--- src/rtl/npcnn_pkg.sv ---
// Shared constants, FSM state type and geometry helpers for the npcnn result sink.
package npcnn_pkg;

  localparam int DW = 20;

  typedef enum logic [1:0] {
    IDLE    = 2'd0,
    CAPTURE = 2'd1,
    READY   = 2'd2
  } state_t;

  function automatic int out_size(input int a_size, input int f_size,
                                  input int stride, input int zeropadding);
    return (a_size - f_size + 2 * zeropadding) / stride + 1;
  endfunction

  // An address bus is never narrower than one bit, even for a 1-word map.
  function automatic int addr_width(input int n);
    return (n > 1) ? $clog2(n) : 1;
  endfunction

endpackage

--- src/rtl/npcnn_result_sink_if.sv ---
// Engine-stream, host-readback and status signals of the result sink in one bundle.
interface npcnn_result_sink_if #(
  parameter int DW = 20,
  parameter int AW = 4,
  parameter int CW = 5
);
  logic          arm;
  logic [DW-1:0] in_data;
  logic          in_vld;
  logic          in_done;
  logic          rd_en;
  logic [AW-1:0] rd_addr;
  logic [DW-1:0] rd_data;
  logic          rd_vld;
  logic          busy;
  logic          ready;
  logic [CW-1:0] count;
  logic          err_overflow;
  logic          err_short;

  modport master (
    output arm, in_data, in_vld, in_done, rd_en, rd_addr,
    input  rd_data, rd_vld, busy, ready, count, err_overflow, err_short
  );

  modport slave (
    input  arm, in_data, in_vld, in_done, rd_en, rd_addr,
    output rd_data, rd_vld, busy, ready, count, err_overflow, err_short
  );
endinterface

--- src/rtl/npcnn_obuf.sv ---
// Feature-map buffer: simple dual-port RAM, synchronous write, registered read-before-write.
module npcnn_obuf #(
  parameter int DEPTH = 16,
  parameter int AW    = 4,
  parameter int DW    = 20
) (
  input  logic          clk,
  input  logic          we,
  input  logic [AW-1:0] waddr,
  input  logic [DW-1:0] wdata,
  input  logic          re,
  input  logic [AW-1:0] raddr,
  output logic [DW-1:0] rdata
);

  logic [DW-1:0] mem [DEPTH];

  // NOTE: the array has no reset so it maps onto block RAM; consumers gate stale words instead.
  always_ff @(posedge clk) begin
    if (we && int'(waddr) < DEPTH) mem[waddr] <= wdata;
    if (re && int'(raddr) < DEPTH) rdata <= mem[raddr];
  end

endmodule

--- src/rtl/npcnn_result_sink.sv ---
// Captures one raster frame of convolution results, flags protocol errors, serves host reads.
module npcnn_result_sink
  import npcnn_pkg::*;
#(
  parameter int a_size      = 6,
  parameter int f_size      = 3,
  parameter int stride      = 1,
  parameter int zeropadding = 0,
  parameter int DW          = npcnn_pkg::DW
) (
  input logic                clk,
  input logic                reset,
  npcnn_result_sink_if.slave bus
);

  localparam int O_SIZE = out_size(a_size, f_size, stride, zeropadding);
  localparam int N      = O_SIZE * O_SIZE;
  localparam int AW     = addr_width(N);
  localparam int CW     = $clog2(N + 1);
  localparam logic [CW-1:0] N_C = CW'(N);

  state_t        state_q, state_d;
  logic [CW-1:0] count_q, count_d;
  logic          err_o_q, err_o_d;
  logic          err_s_q, err_s_d;
  logic          busy_q, ready_q;
  logic          rd_vld_q, rd_ok_q;
  logic          wr_en;
  logic [DW-1:0] ram_q;

  // NOTE: every always_comb output gets a default first, so no path can infer a latch.
  always_comb begin
    state_d = state_q;
    count_d = count_q;
    err_o_d = err_o_q;
    err_s_d = err_s_q;
    wr_en   = 1'b0;
    unique case (state_q)
      IDLE: begin
        if (bus.arm) begin
          state_d = CAPTURE;
          count_d = '0;
          err_o_d = 1'b0;
          err_s_d = 1'b0;
        end
      end
      CAPTURE: begin
        if (bus.arm) begin
          // Restart wins over a coincident word, which is dropped.
          count_d = '0;
          err_o_d = 1'b0;
          err_s_d = 1'b0;
        end else begin
          if (bus.in_vld && count_q != N_C) begin
            wr_en   = 1'b1;
            count_d = count_q + 1'b1;
          end
          if (count_d == N_C) begin
            state_d = READY;
          end else if (bus.in_done) begin
            err_s_d = 1'b1;
            state_d = READY;
          end
        end
      end
      READY: begin
        if (bus.arm) begin
          state_d = CAPTURE;
          count_d = '0;
          err_o_d = 1'b0;
          err_s_d = 1'b0;
        end else if (bus.in_vld) begin
          err_o_d = 1'b1;
        end
      end
      default: state_d = IDLE;
    endcase
  end

  // NOTE: sequential state uses non-blocking assignments so all registers update together.
  always_ff @(posedge clk) begin
    if (reset) begin
      state_q  <= IDLE;
      count_q  <= '0;
      err_o_q  <= 1'b0;
      err_s_q  <= 1'b0;
      busy_q   <= 1'b0;
      ready_q  <= 1'b0;
      rd_vld_q <= 1'b0;
      rd_ok_q  <= 1'b0;
    end else begin
      state_q  <= state_d;
      count_q  <= count_d;
      err_o_q  <= err_o_d;
      err_s_q  <= err_s_d;
      busy_q   <= (state_d == CAPTURE);
      ready_q  <= (state_d == READY);
      rd_vld_q <= bus.rd_en;
      // Addresses not yet written in this frame read back as zero.
      if (bus.rd_en)
        rd_ok_q <= (int'(bus.rd_addr) < N) && (int'(bus.rd_addr) < int'(count_q));
    end
  end

  npcnn_obuf #(.DEPTH(N), .AW(AW), .DW(DW)) u_obuf (
    .clk   (clk),
    .we    (wr_en),
    .waddr (count_q[AW-1:0]),
    .wdata (bus.in_data),
    .re    (bus.rd_en),
    .raddr (bus.rd_addr),
    .rdata (ram_q)
  );

  assign bus.rd_data      = rd_ok_q ? ram_q : '0;
  assign bus.rd_vld       = rd_vld_q;
  assign bus.busy         = busy_q;
  assign bus.ready        = ready_q;
  assign bus.count        = count_q;
  assign bus.err_overflow = err_o_q;
  assign bus.err_short    = err_s_q;

endmodule

--- src/flat_wrapper.sv ---
// flat-port wrapper written by rule: the top's interface ports become plain ports
module npcnn_result_sink_flat import npcnn_pkg::*;
#(
  parameter int a_size      = 6,
  parameter int f_size      = 3,
  parameter int stride      = 1,
  parameter int zeropadding = 0,
  parameter int DW          = npcnn_pkg::DW
)
  (clk, reset, bus_arm, bus_in_data, bus_in_vld, bus_in_done, bus_rd_en, bus_rd_addr, bus_rd_data, bus_rd_vld, bus_busy, bus_ready, bus_count, bus_err_overflow, bus_err_short);
  npcnn_result_sink_if #(.DW(DW), .AW(($clog2(((((6) - (3) + 2 * (0)) / (1) + 1) * (((6) - (3) + 2 * (0)) / (1) + 1))))), .CW(($clog2(((((6) - (3) + 2 * (0)) / (1) + 1) * (((6) - (3) + 2 * (0)) / (1) + 1)) + 1)))) bus_i ();
  input logic clk;
  input logic reset;
  input wire logic [$bits(bus_i.arm)-1:0] bus_arm;
  input wire logic [$bits(bus_i.in_data)-1:0] bus_in_data;
  input wire logic [$bits(bus_i.in_vld)-1:0] bus_in_vld;
  input wire logic [$bits(bus_i.in_done)-1:0] bus_in_done;
  input wire logic [$bits(bus_i.rd_en)-1:0] bus_rd_en;
  input wire logic [$bits(bus_i.rd_addr)-1:0] bus_rd_addr;
  output wire logic [$bits(bus_i.rd_data)-1:0] bus_rd_data;
  output wire logic [$bits(bus_i.rd_vld)-1:0] bus_rd_vld;
  output wire logic [$bits(bus_i.busy)-1:0] bus_busy;
  output wire logic [$bits(bus_i.ready)-1:0] bus_ready;
  output wire logic [$bits(bus_i.count)-1:0] bus_count;
  output wire logic [$bits(bus_i.err_overflow)-1:0] bus_err_overflow;
  output wire logic [$bits(bus_i.err_short)-1:0] bus_err_short;
  assign bus_i.arm = bus_arm;
  assign bus_i.in_data = bus_in_data;
  assign bus_i.in_vld = bus_in_vld;
  assign bus_i.in_done = bus_in_done;
  assign bus_i.rd_en = bus_rd_en;
  assign bus_i.rd_addr = bus_rd_addr;
  assign bus_rd_data = bus_i.rd_data;
  assign bus_rd_vld = bus_i.rd_vld;
  assign bus_busy = bus_i.busy;
  assign bus_ready = bus_i.ready;
  assign bus_count = bus_i.count;
  assign bus_err_overflow = bus_i.err_overflow;
  assign bus_err_short = bus_i.err_short;
  npcnn_result_sink #(.a_size(a_size), .f_size(f_size), .stride(stride), .zeropadding(zeropadding), .DW(DW)) u_core (.clk(clk), .reset(reset), .bus(bus_i));
endmodule
--- config.mk ---
export PLATFORM = asap7
export DESIGN_NAME = npcnn_result_sink_flat
export DESIGN_NICKNAME = d
export VERILOG_FILES = /design/src/rtl/npcnn_pkg.sv /design/src/rtl/npcnn_result_sink_if.sv /design/src/rtl/npcnn_obuf.sv /design/src/rtl/npcnn_result_sink.sv /design/src/flat_wrapper.sv
export SDC_FILE = /design/constraint.sdc
export NUM_CORES = 1
export LEC_CHECK = 0
export ABC_CLOCK_PERIOD_IN_PS = 301
export BUFFER_PORTS_ARGS = -buffer_cell BUFx2_ASAP7_75t_R
export CORE_UTILIZATION = 38
export CORNER = TC
export DETAILED_ROUTE_END_ITERATION = 8
export PLACE_DENSITY_LB_ADDON = 0.08
export SLEW_MARGIN = 10
export SYNTH_ARGS = -nofsm -noshare
export SYNTH_HDL_FRONTEND = slang
export SYNTH_SLANG_ARGS = --single-unit
export TNS_END_PERCENT = 1
--- constraint.sdc ---
# times in ps, capacitances in fF
create_clock -name clk -period 301 [get_ports clk]
set_clock_uncertainty 10 [all_clocks]
set_input_delay 60.2 -clock clk [delete_from_list [all_inputs] [get_ports clk]]
set_output_delay 60.2 -clock clk [all_outputs]
set_load 1 [all_outputs]
==> flow_metrics.tcl, run 1 <==
set metrics [dict create \
    regArea_um2 102 \
    m2_length_um 2410 \
    worstPathRequired_ps 371 \
    final_core_util_pct 41.7 \
    place_area_um2 243 \
    hp-start "bus_rd_addr[3]" \
    cp_common_cell "NOR2x1" \
    place_ws_ps -8.91 \
    synth_cell_types 28 \
    cts_tree "built" \
    post-route-cell-area_um2 252 \
    die_area_um2 712 \
    drv_cap 0 \
    m4_length_um 264 \
    dp_cells 1994 \
    violations "negative setup slack" \
    dp_hpwl_um 3590 \
    crit_slowest_cell "DFFHQNx1" \
    syn_to_final_growth_pct 8.98 \
    drt_iter0_markers 334 \
    viasPerCell 7.52 \
    numCtsBuffers 21 \
    layout-drive-gt1-share_pct 31.6 \
    portBuffers 59 \
    die_h_um 26.7 \
    fin_ws_ps -2.97 \
    cts_sinks 351 \
    grt_first_pass_wirelength_um 8140 \
    hold_class "in -> reg" \
    first_pass_iters 4 \
    ir_worst_vdd_mv 4.14 \
    final.setup.tns_ps -9.27 \
    htreeDepth 1 \
    diodes 0 \
    layout.cells.non_filler 2035 \
    grt_usage_pct 9.18 \
    place_congestion 0.555 \
    ys_seq_area_share_pct 44.2 \
    r2r_start "u_core.bus.count[1]" \
    grt_pass1_vias 13900 \
    cts_root_buf "BUFx8" \
    netlist_instances 1782 \
    fin_crit_sh_pct 101 \
    end_kind "register" \
    tightest_slew_ps 94.3 \
    yosysWarnings 1 \
    route.detailed.drc 0 \
    powerDensity_nw_per_um2 11400 \
    final_max_slew_viol_count 0 \
    crit_chain "NOR2x1, AND3x1, AND2x2, BUFx3, NOR2x1, AO21x1" \
    fin_nets 1872 \
    crit_path_max_incr_delay_ps 77 \
    synth_area_um2 231 \
    startpoint_type "register" \
    hold_viol 0 \
    r2r_slack_ps -3 \
    wl_m3_um 2650 \
    rsz0062_at_grt "true" \
    overflow 0 \
    max_freq_mhz 3290 \
    finalSetupViolations 7 \
    clk_latency_ps 90 \
    top_register "u_core.u_obuf.mem" \
    arrival_ps 374 \
    leakage_nw 246 \
    boundaryPins 60 \
    grt_max_degree 43 \
    outcome "finished with violations" \
    maxSlewHeadroom_pct 70.5 \
    avgRoutedWirePerCell_um 2.68 \
    clock_path_buffers 3 \
    largest_register_ffs 320 \
    worstSetupStartpoint "u_core.bus.count[1]" \
    path_class "reg -> reg" \
    period_minus_slack_ps 304 \
    vias 15300 \
    multi_input_area_um2 112 \
    cp_max_fo 19 \
    rows 91 \
    design.core.area_um2 605 \
    ant_nets 0 \
    postSynthAreaPerCell_um2 0.130 \
    dieWidth_um 26.7 \
    drt_wl_total_um 5460 \
    initial_utilization_pct 38.3 \
    nFillCells 2985 \
    syn_nets 1812 \
    ys_ff_latch 351 \
    cts.clk_slew.worst_paths_ps 16 \
]
## synth_stat cells, drive strengths merged
cell type	number	area [um^2]
AND2	31	2.71
AND3	6	0.525
AND4	6	0.612
AND5	1	0.117
AO21	145	12.7
AO222	3	0.525
AO33	34	4.96
AOI21	3	0.350
AOI211	1	0.175
AOI221	1	0.204
BUF	148	11.9
DFFHQN	351	102
INV	115	5.06
MAJ	3	0.394
NAND2	425	37.2
NOR2	138	12.1
NOR3	1	0.160
OA21	187	19.1
OA211	98	11.4
OAI21	27	3.15
OAI22	3	0.437
OR2	5	0.437
OR3	9	0.787
OR4	41	4.18
## cell families after synthesis
kind of cell | count (synthesis) | share of synthesized area, %
compound gates | 502 | 22.9
fa+ha+maj | 3 | 0.170
flops | 351 | 44.2
buf+inv | 263 | 7.31
simple gates | 663 | 25.4
## final cells by class
class / count / share of cell area, %
Multi-Input combinational cell: 1168 / 44.5
Timing Repair Buffer: 185 / 7.58
Sequential cell: 351 / 40.6
Inverter: 115 / 2.02
Tap cell: 182 / 2.10
Clock buffer: 28 / 3.02
Clock inverter: 6 / 0.191
## worst max-delay path: cells and delay by family (launching register included)
family / cells / cell delay [ps]
flip-flops: 1 / 77
buffers and inverters: 1 / 39
AO/OA/AOI/OAI: 1 / 25
AND/OR/NAND/NOR: 4 / 125
## report_power, final
group	leakage (nW)	switching, mW	internal (mW)
combinational	157	0.149	0.172
clock	12.4	0.495	0.540
sequential	76.2	0.0538	1.47
total	246	0.697	2.19
## per-stage QoR
| stage | power [mW] | hold slack (ps) |
|---|---|---|
| floorplan | 1.82 | 39.7 |
| global placement | 1.89 | 41.2 |
| detailed placement | 1.89 | 41.8 |
| CTS | 2.90 | 1.46 |
| global route | 2.95 | 2.46 |
| finish | 2.88 | 6.26 |
## layer usage
metal | up-vias | global-route usage, % | share of wire [%]
M1 | 6045 | - | -
M5 | 2 | 1.47 | 2.3
M3 | 516 | 19.1 | 49
M4 | 80 | 1.40 | 4.8
M7 | - | 0 | 0
M2 | 8660 | 22.5 | 44
M6 | 0 | 0 | 0
## placed cells by master (no fill, tap or decap), types with 41 or more instances in the layout
cell / netlist / routed
BUFx2: 112 / 63
NAND2x1: 425 / 425
BUFx3: 26 / 62
DFFHQNx1: 351 / 350
NOR2x1: 138 / 137
INVx1: 113 / 113
OA211x2: 98 / 98
OA21x2: 187 / 187
AO21x1: 145 / 145
BUFx6f: 9 / 57
OR4x1: 41 / 41
## final timing paths
kind                                             endpoint  cells past startpoint
worst min-delay path                       u_core.rd_ok_q                      3
worst max register to register  u_core.u_obuf.mem[15][13]                      6
worst min register to register    u_core.u_obuf.mem[7][9]                      1
worst max-delay path            u_core.u_obuf.mem[15][13]                      6
## repair_timing
action / 4_1_cts / 5_1_grt
resized for setup: 7 / 6
hold buffers: 5 / 0
setup buffers: 1 / 1
setup endpoints to repair: 22 / 98
hold endpoints to repair: 9 / 0
pin swaps: 0 / 3
No activity file was read; power rests on OpenSTA's default activity.
==> inputs of run 2 (changes only) <==
--- a/config.mk
+++ b/config.mk
@@ -7,7 +7,7 @@
 export LEC_CHECK = 0
 export ABC_CLOCK_PERIOD_IN_PS = 301
 export BUFFER_PORTS_ARGS = -buffer_cell BUFx2_ASAP7_75t_R
-export CORE_UTILIZATION = 38
+export CORE_UTILIZATION = 55
 export CORNER = TC
 export DETAILED_ROUTE_END_ITERATION = 8
 export PLACE_DENSITY_LB_ADDON = 0.08
==> flow_metrics.tcl, run 2 (same netlist as run 1, synthesis figures left out) <==
set metrics [dict create \
    r2r_cells 6 \
    top_register "u_core.u_obuf.mem" \
    cts.clk_slew.worst_paths_ps 15 \
    layout_common_cells "NAND2x1, DFFHQNx1, OA21x2" \
    avgRoutedWirePerCell_um 2.41 \
    worstSetupStartpoint "u_core.rd_ok_q" \
    drt_wl_total_um 4910 \
    startpoint_type "register" \
    grt_pass1_vias 14200 \
    final_common_cell "NAND2x1" \
    outcome "finished with violations" \
    pwr-share-clk_pct 37.5 \
    die_area_um2 507 \
    boundaryPins 60 \
    largest_register_ffs 320 \
    violations "negative setup slack" \
    crit_path_max_incr_delay_ps 61 \
    cts_sinks 351 \
    max_freq_mhz 3130 \
    use_m4_pct 2.06 \
    crit_chain "BUFx6f, NOR2x1, BUFx2" \
    grt_max_degree 62 \
    final_core_util_pct 61.1 \
    clock_path_buffers 3 \
    path_depth 3 \
    worstPathRequired_ps 231 \
    busiest_layer "M2" \
    place_congestion 0.577 \
    die_h_um 22.5 \
    total_power_mw 2.96 \
    power.switching_uw 690 \
    layout-drive-gt1-share_pct 33.1 \
    layout.cells.non_filler 2039 \
    power_frac_comb_pct 10.9 \
    critPathTopFamily "flip-flops" \
    period_minus_slack_ps 320 \
    critPathCapture "bus_rd_data[18]" \
    portBuffers 59 \
    viasPerCell 7.64 \
    fin_ws_ps -18.9 \
    first_pass_iters 4 \
    vias 15600 \
    grtUsagem2_pct 27.9 \
    diodes 0 \
    hold_viol 0 \
    cp_max_fo 12 \
    end_kind "output pin" \
    drt_iter0_markers 296 \
    powerDensity_nw_per_um2 11700 \
    dp_hpwl_um 3180 \
    p_sw_share_pct 23.3 \
    crit_buf_inv 2 \
    dieWidth_um 22.5 \
    finalSetupViolations 21 \
    ir_worst_vdd_mv 6.03 \
    fin_nets 1892 \
    rsz0062_at_grt "true" \
    hold_class "in -> reg" \
    cts_root_buf "BUFx4" \
    intPower_mw 2.27 \
    tightest_slew_ps 107 \
    arrival_ps 250 \
    fin_crit_sh_pct 106 \
    leakage_nw 245 \
    grt_usage_pct 11.7 \
    grt_util_m3_pct 24.6 \
    syn_to_final_growth_pct 9.42 \
    dp_cells 1939 \
    htreeDepth 2 \
    r2r_end "u_core.u_obuf.mem[10][14]" \
    crit_slowest_cell "DFFHQNx1" \
    route.detailed.drc 0 \
    p_seq_share_pct 51.6 \
    numCtsBuffers 43 \
    final_max_slew_viol_count 0 \
    r2r_start "u_core.state_q[0]" \
    ant_nets 0 \
    initial_utilization_pct 55.8 \
    design.core.area_um2 414 \
    drv_cap 0 \
    clk_latency_ps 101 \
    path_class "reg -> out" \
    grt_first_pass_wirelength_um 7580 \
    maxSlewHeadroom_pct 66.5 \
    rows 75 \
    r2r_slack_ps 0.4 \
    cts_tree "built" \
    overflow 0 \
]
## run 2: changes by cell type in the layout (fill, tap and decap cells not counted), moves of 12 or more
cell and change:
BUFx8 +37, BUFx2 +26, BUFx4f +19, BUFx16f -18, BUFx6f -17, BUFx3 -12
## run 2: cell type report
class / count / area, um^2
multi-input combinational: 1168 / 112
inverter: 115 / 5.13
timing repair buffer: 183 / 18.8
clock buffer: 71 / 10.3
clock inverter: 1 / 0.0729
tap: 150 / 4.37
sequential: 351 / 102
fill: 2243 / 161
## run 2: power groups by stage
stage / clock network (mW) / logic, mW / registers, mW
2_1_floorplan: 0 / 0.257 / 1.56
6_report: 1.11 / 0.322 / 1.53
5_1_grt: 1.16 / 0.338 / 1.53
3_3_place_gp: 0 / 0.313 / 1.57
3_5_place_dp: 0 / 0.314 / 1.57
4_1_cts: 1.12 / 0.323 / 1.53
## run 2: how the worst min path moves through the flow
stage                           endpoint                     start  cells after the start  slack [ps]
3_5_place_dp     u_core.u_obuf.mem[7][9]   u_core.u_obuf.mem[7][9]                      1          41
6_report         u_core.bus.err_overflow                bus_in_vld                      4          13
2_1_floorplan   u_core.u_obuf.mem[7][11]  u_core.u_obuf.mem[7][11]                      1          40
4_1_cts        u_core.u_obuf.mem[10][19]           bus_in_data[19]                      3           9
5_1_grt          u_core.bus.err_overflow                bus_in_vld                      4           6
3_3_place_gp     u_core.u_obuf.mem[7][9]   u_core.u_obuf.mem[7][9]                      1          41
## run 2: per-stage QoR
stage / TNS, ps / area [um^2] / worst slack, ps / hold WS [ps]
after global placement: -409 / 240 / -7.84 / 41.5
after global routing: -571 / 253 / -30.8 / 6.13
after floorplan: 0 / 231 / 5.92 / 39.7
after detailed placement: -606 / 240 / -8.35 / 41.4
after CTS: -284 / 253 / -19.1 / 8.51
final: -211 / 253 / -18.9 / 13.2
## run 2: worst register-to-register path, stage delays in order, from the launching register on
cell,delay (ps)
DFFHQNx1,68
INVx1,23
AND4x2,46
AND4x1,42
BUFx10,29
NOR2x1,49
AO21x1,25
## run 2: per-layer routing
metal / wire [um] / part of all wire, %
M2: 1990 / 41
M3: 2440 / 50
M4: 380 / 7.7
M5: 93 / 1.9
M6: 3 / 0.061
M7: 0 / 0
## run 2: what timing repair did
item / CTS / global route
hold buffers: 27 / 0
setup endpoints to repair: 24 / 65
endpoints found under the hold margin: 326 / 0
pin swaps: 0 / 4
gates resized for setup: 11 / 10
setup buffers: 1 / 0
==> inputs of run 3 (changes only) <==
--- a/config.mk
+++ b/config.mk
@@ -10,7 +10,8 @@
 export CORE_UTILIZATION = 55
 export CORNER = TC
 export DETAILED_ROUTE_END_ITERATION = 8
-export PLACE_DENSITY_LB_ADDON = 0.08
+export GPL_ROUTABILITY_DRIVEN = 0
+export PLACE_DENSITY = 0.8
 export SLEW_MARGIN = 10
 export SYNTH_ARGS = -nofsm -noshare
 export SYNTH_HDL_FRONTEND = slang
==> flow_metrics.tcl, run 3 (same netlist as run 1, synthesis figures left out) <==
set metrics [dict create \
    outcome "finished with violations" \
    violations "negative setup slack" \
    holdPathStages 2 \
    finalSetupViolations 16 \
    power_frac_comb_pct 11.0 \
    hold_viol 0 \
    drt_wl_total_um 4770 \
    startpoint_type "register" \
    cts_sinks 351 \
    layout_common_cells "NAND2x1, DFFHQNx1, OA21x2" \
    multi_input_area_um2 112 \
    layout-drive-gt1-share_pct 33.6 \
    clock_path_buffers 3 \
    route.detailed.drc 0 \
    grt_usage_pct 11.3 \
    r2r_end "u_core.u_obuf.mem[12][1]" \
    final_core_util_pct 61.4 \
    htreeDepth 2 \
    intPower_mw 2.29 \
    cp_max_fo 21 \
    end_kind "output pin" \
    leakage_nw 246 \
    drv_cap 0 \
    fin_ws_ps -9.60 \
    syn_to_final_growth_pct 9.95 \
    drt_iter0_markers 435 \
    ir_worst_vdd_mv 5.37 \
    die_h_um 22.5 \
    holdPathEnd "u_core.u_obuf.mem[15][6]" \
    arrival_ps 240 \
    r2r_start "u_core.state_q[0]" \
    clk_latency_ps 99 \
    p_seq_share_pct 51.4 \
    initial_utilization_pct 55.8 \
    layout.cells.non_filler 2055 \
    viasPerCell 7.69 \
    diodes 0 \
    max_freq_mhz 3220 \
    cts.clk_slew.worst_paths_ps 16 \
    vias 15800 \
    timing.hold.ws_ps 6.68 \
    overflow 0 \
    path_class "reg -> out" \
    grt_pass1_vias 14400 \
    avgRoutedWirePerCell_um 2.32 \
    final_common_cell "NAND2x1" \
    dieWidth_um 22.5 \
    largest_register_ffs 320 \
    grt_max_degree 63 \
    place_ws_ps -8.10 \
    rows 75 \
    design.core.area_um2 414 \
    worstPathRequired_ps 231 \
    pwr-share-clk_pct 37.6 \
    top_register "u_core.u_obuf.mem" \
    power.switching_uw 689 \
    first_pass_iters 5 \
    fin_nets 1905 \
    fin_crit_sh_pct 103 \
    grt_first_pass_wirelength_um 7420 \
    tightest_slew_ps 123 \
    regArea_um2 102 \
    numCtsBuffers 42 \
    r2r_slack_ps 3 \
    nFillCells 1984 \
    portBuffers 59 \
    dp_cells 1953 \
    hp-start "bus_in_data[6]" \
    boundaryPins 60 \
    period_minus_slack_ps 311 \
    p_sw_share_pct 23.1 \
    r2r_cells 6 \
    rsz0062_at_grt "true" \
    maxSlewHeadroom_pct 61.6 \
    final_max_slew_viol_count 0 \
    powerDensity_nw_per_um2 11700 \
    cts_root_buf "BUFx4" \
    cts_tree "built" \
    die_area_um2 507 \
    dp_hpwl_um 3150 \
    ant_nets 0 \
    hold_class "in -> reg" \
]
run 3: cell types whose count changed in the layout (fill, tap and decap cells not counted):
cell	delta
DFFHQNx2	-1
DFFHQNx1	+1
INVx3	-1
NOR2x2	+1
BUFx10	-1
BUFx24	-1
BUFx6f	+9
BUFx3	+9
BUFx4f	-6
BUFx2	+7
NOR2x1	-1
run 3: cell type report:
type                    instances  area share [%]
clock buffers                  74            4.14
inverters                     115            2.02
multi-input cells            1168            44.1
flip-flops and latches        351            40.2
well taps                     150            1.72
repair buffers                197            7.77
run 3: critical path, cell delays in order, from the launching register on:
cell and delay (ps):
DFFHQNx1 54, BUFx10 34, NOR2x1 21, BUFx2 24
run 3: timing repair:
item	CTS	global route
resized for setup	10	12
endpoints found under the hold margin	199	19
setup endpoints to repair	23	56
hold buffers	23	4
setup buffers	1	0
pin swaps	0	4
cloned	0	0
run 3: worst max path at each step:
stage                               from                        end  depth (start not counted)
after floorplan               bus_in_vld   u_core.u_obuf.mem[6][14]                          8
after global placement        bus_in_vld  u_core.u_obuf.mem[13][16]                          8
after detailed placement         bus_arm   u_core.u_obuf.mem[3][12]                          7
after CTS                 u_core.rd_ok_q            bus_rd_data[16]                          3
after global routing      u_core.rd_ok_q            bus_rd_data[16]                          3
final                     u_core.rd_ok_q            bus_rd_data[16]                          3
run 3: power by group through the flow:
stage / Combinational [mW] / Sequential, mW / Clock [mW]
2_1_floorplan: 0.257 / 1.56 / 0
3_3_place_gp: 0.314 / 1.57 / 0
3_5_place_dp: 0.317 / 1.57 / 0
4_1_cts: 0.325 / 1.53 / 1.13
5_1_grt: 0.341 / 1.53 / 1.17
6_report: 0.327 / 1.53 / 1.12
run 3: metrics by stage:
stage               power [mW]  instance area [um^2]  setup TNS (ps)
CTS                       2.98                   254            -137
floorplan                 1.82                   231               0
global placement          1.88                   241            -431
detailed placement        1.89                   241            -515
finish                    2.98                   254           -63.2
global route              3.04                   254            -348
run 3: metal layers:
layer / up-vias / wire length [um] / track usage [%]
M3: 902 / 2370 / 23.5
M2: 8646 / 1770 / 27.0
M5: 5 / 106 / 2.15
M4: 120 / 506 / 1.94
M7: - / 7 / 0
M1: 6130 / - / -
M6: 5 / 0 / 0
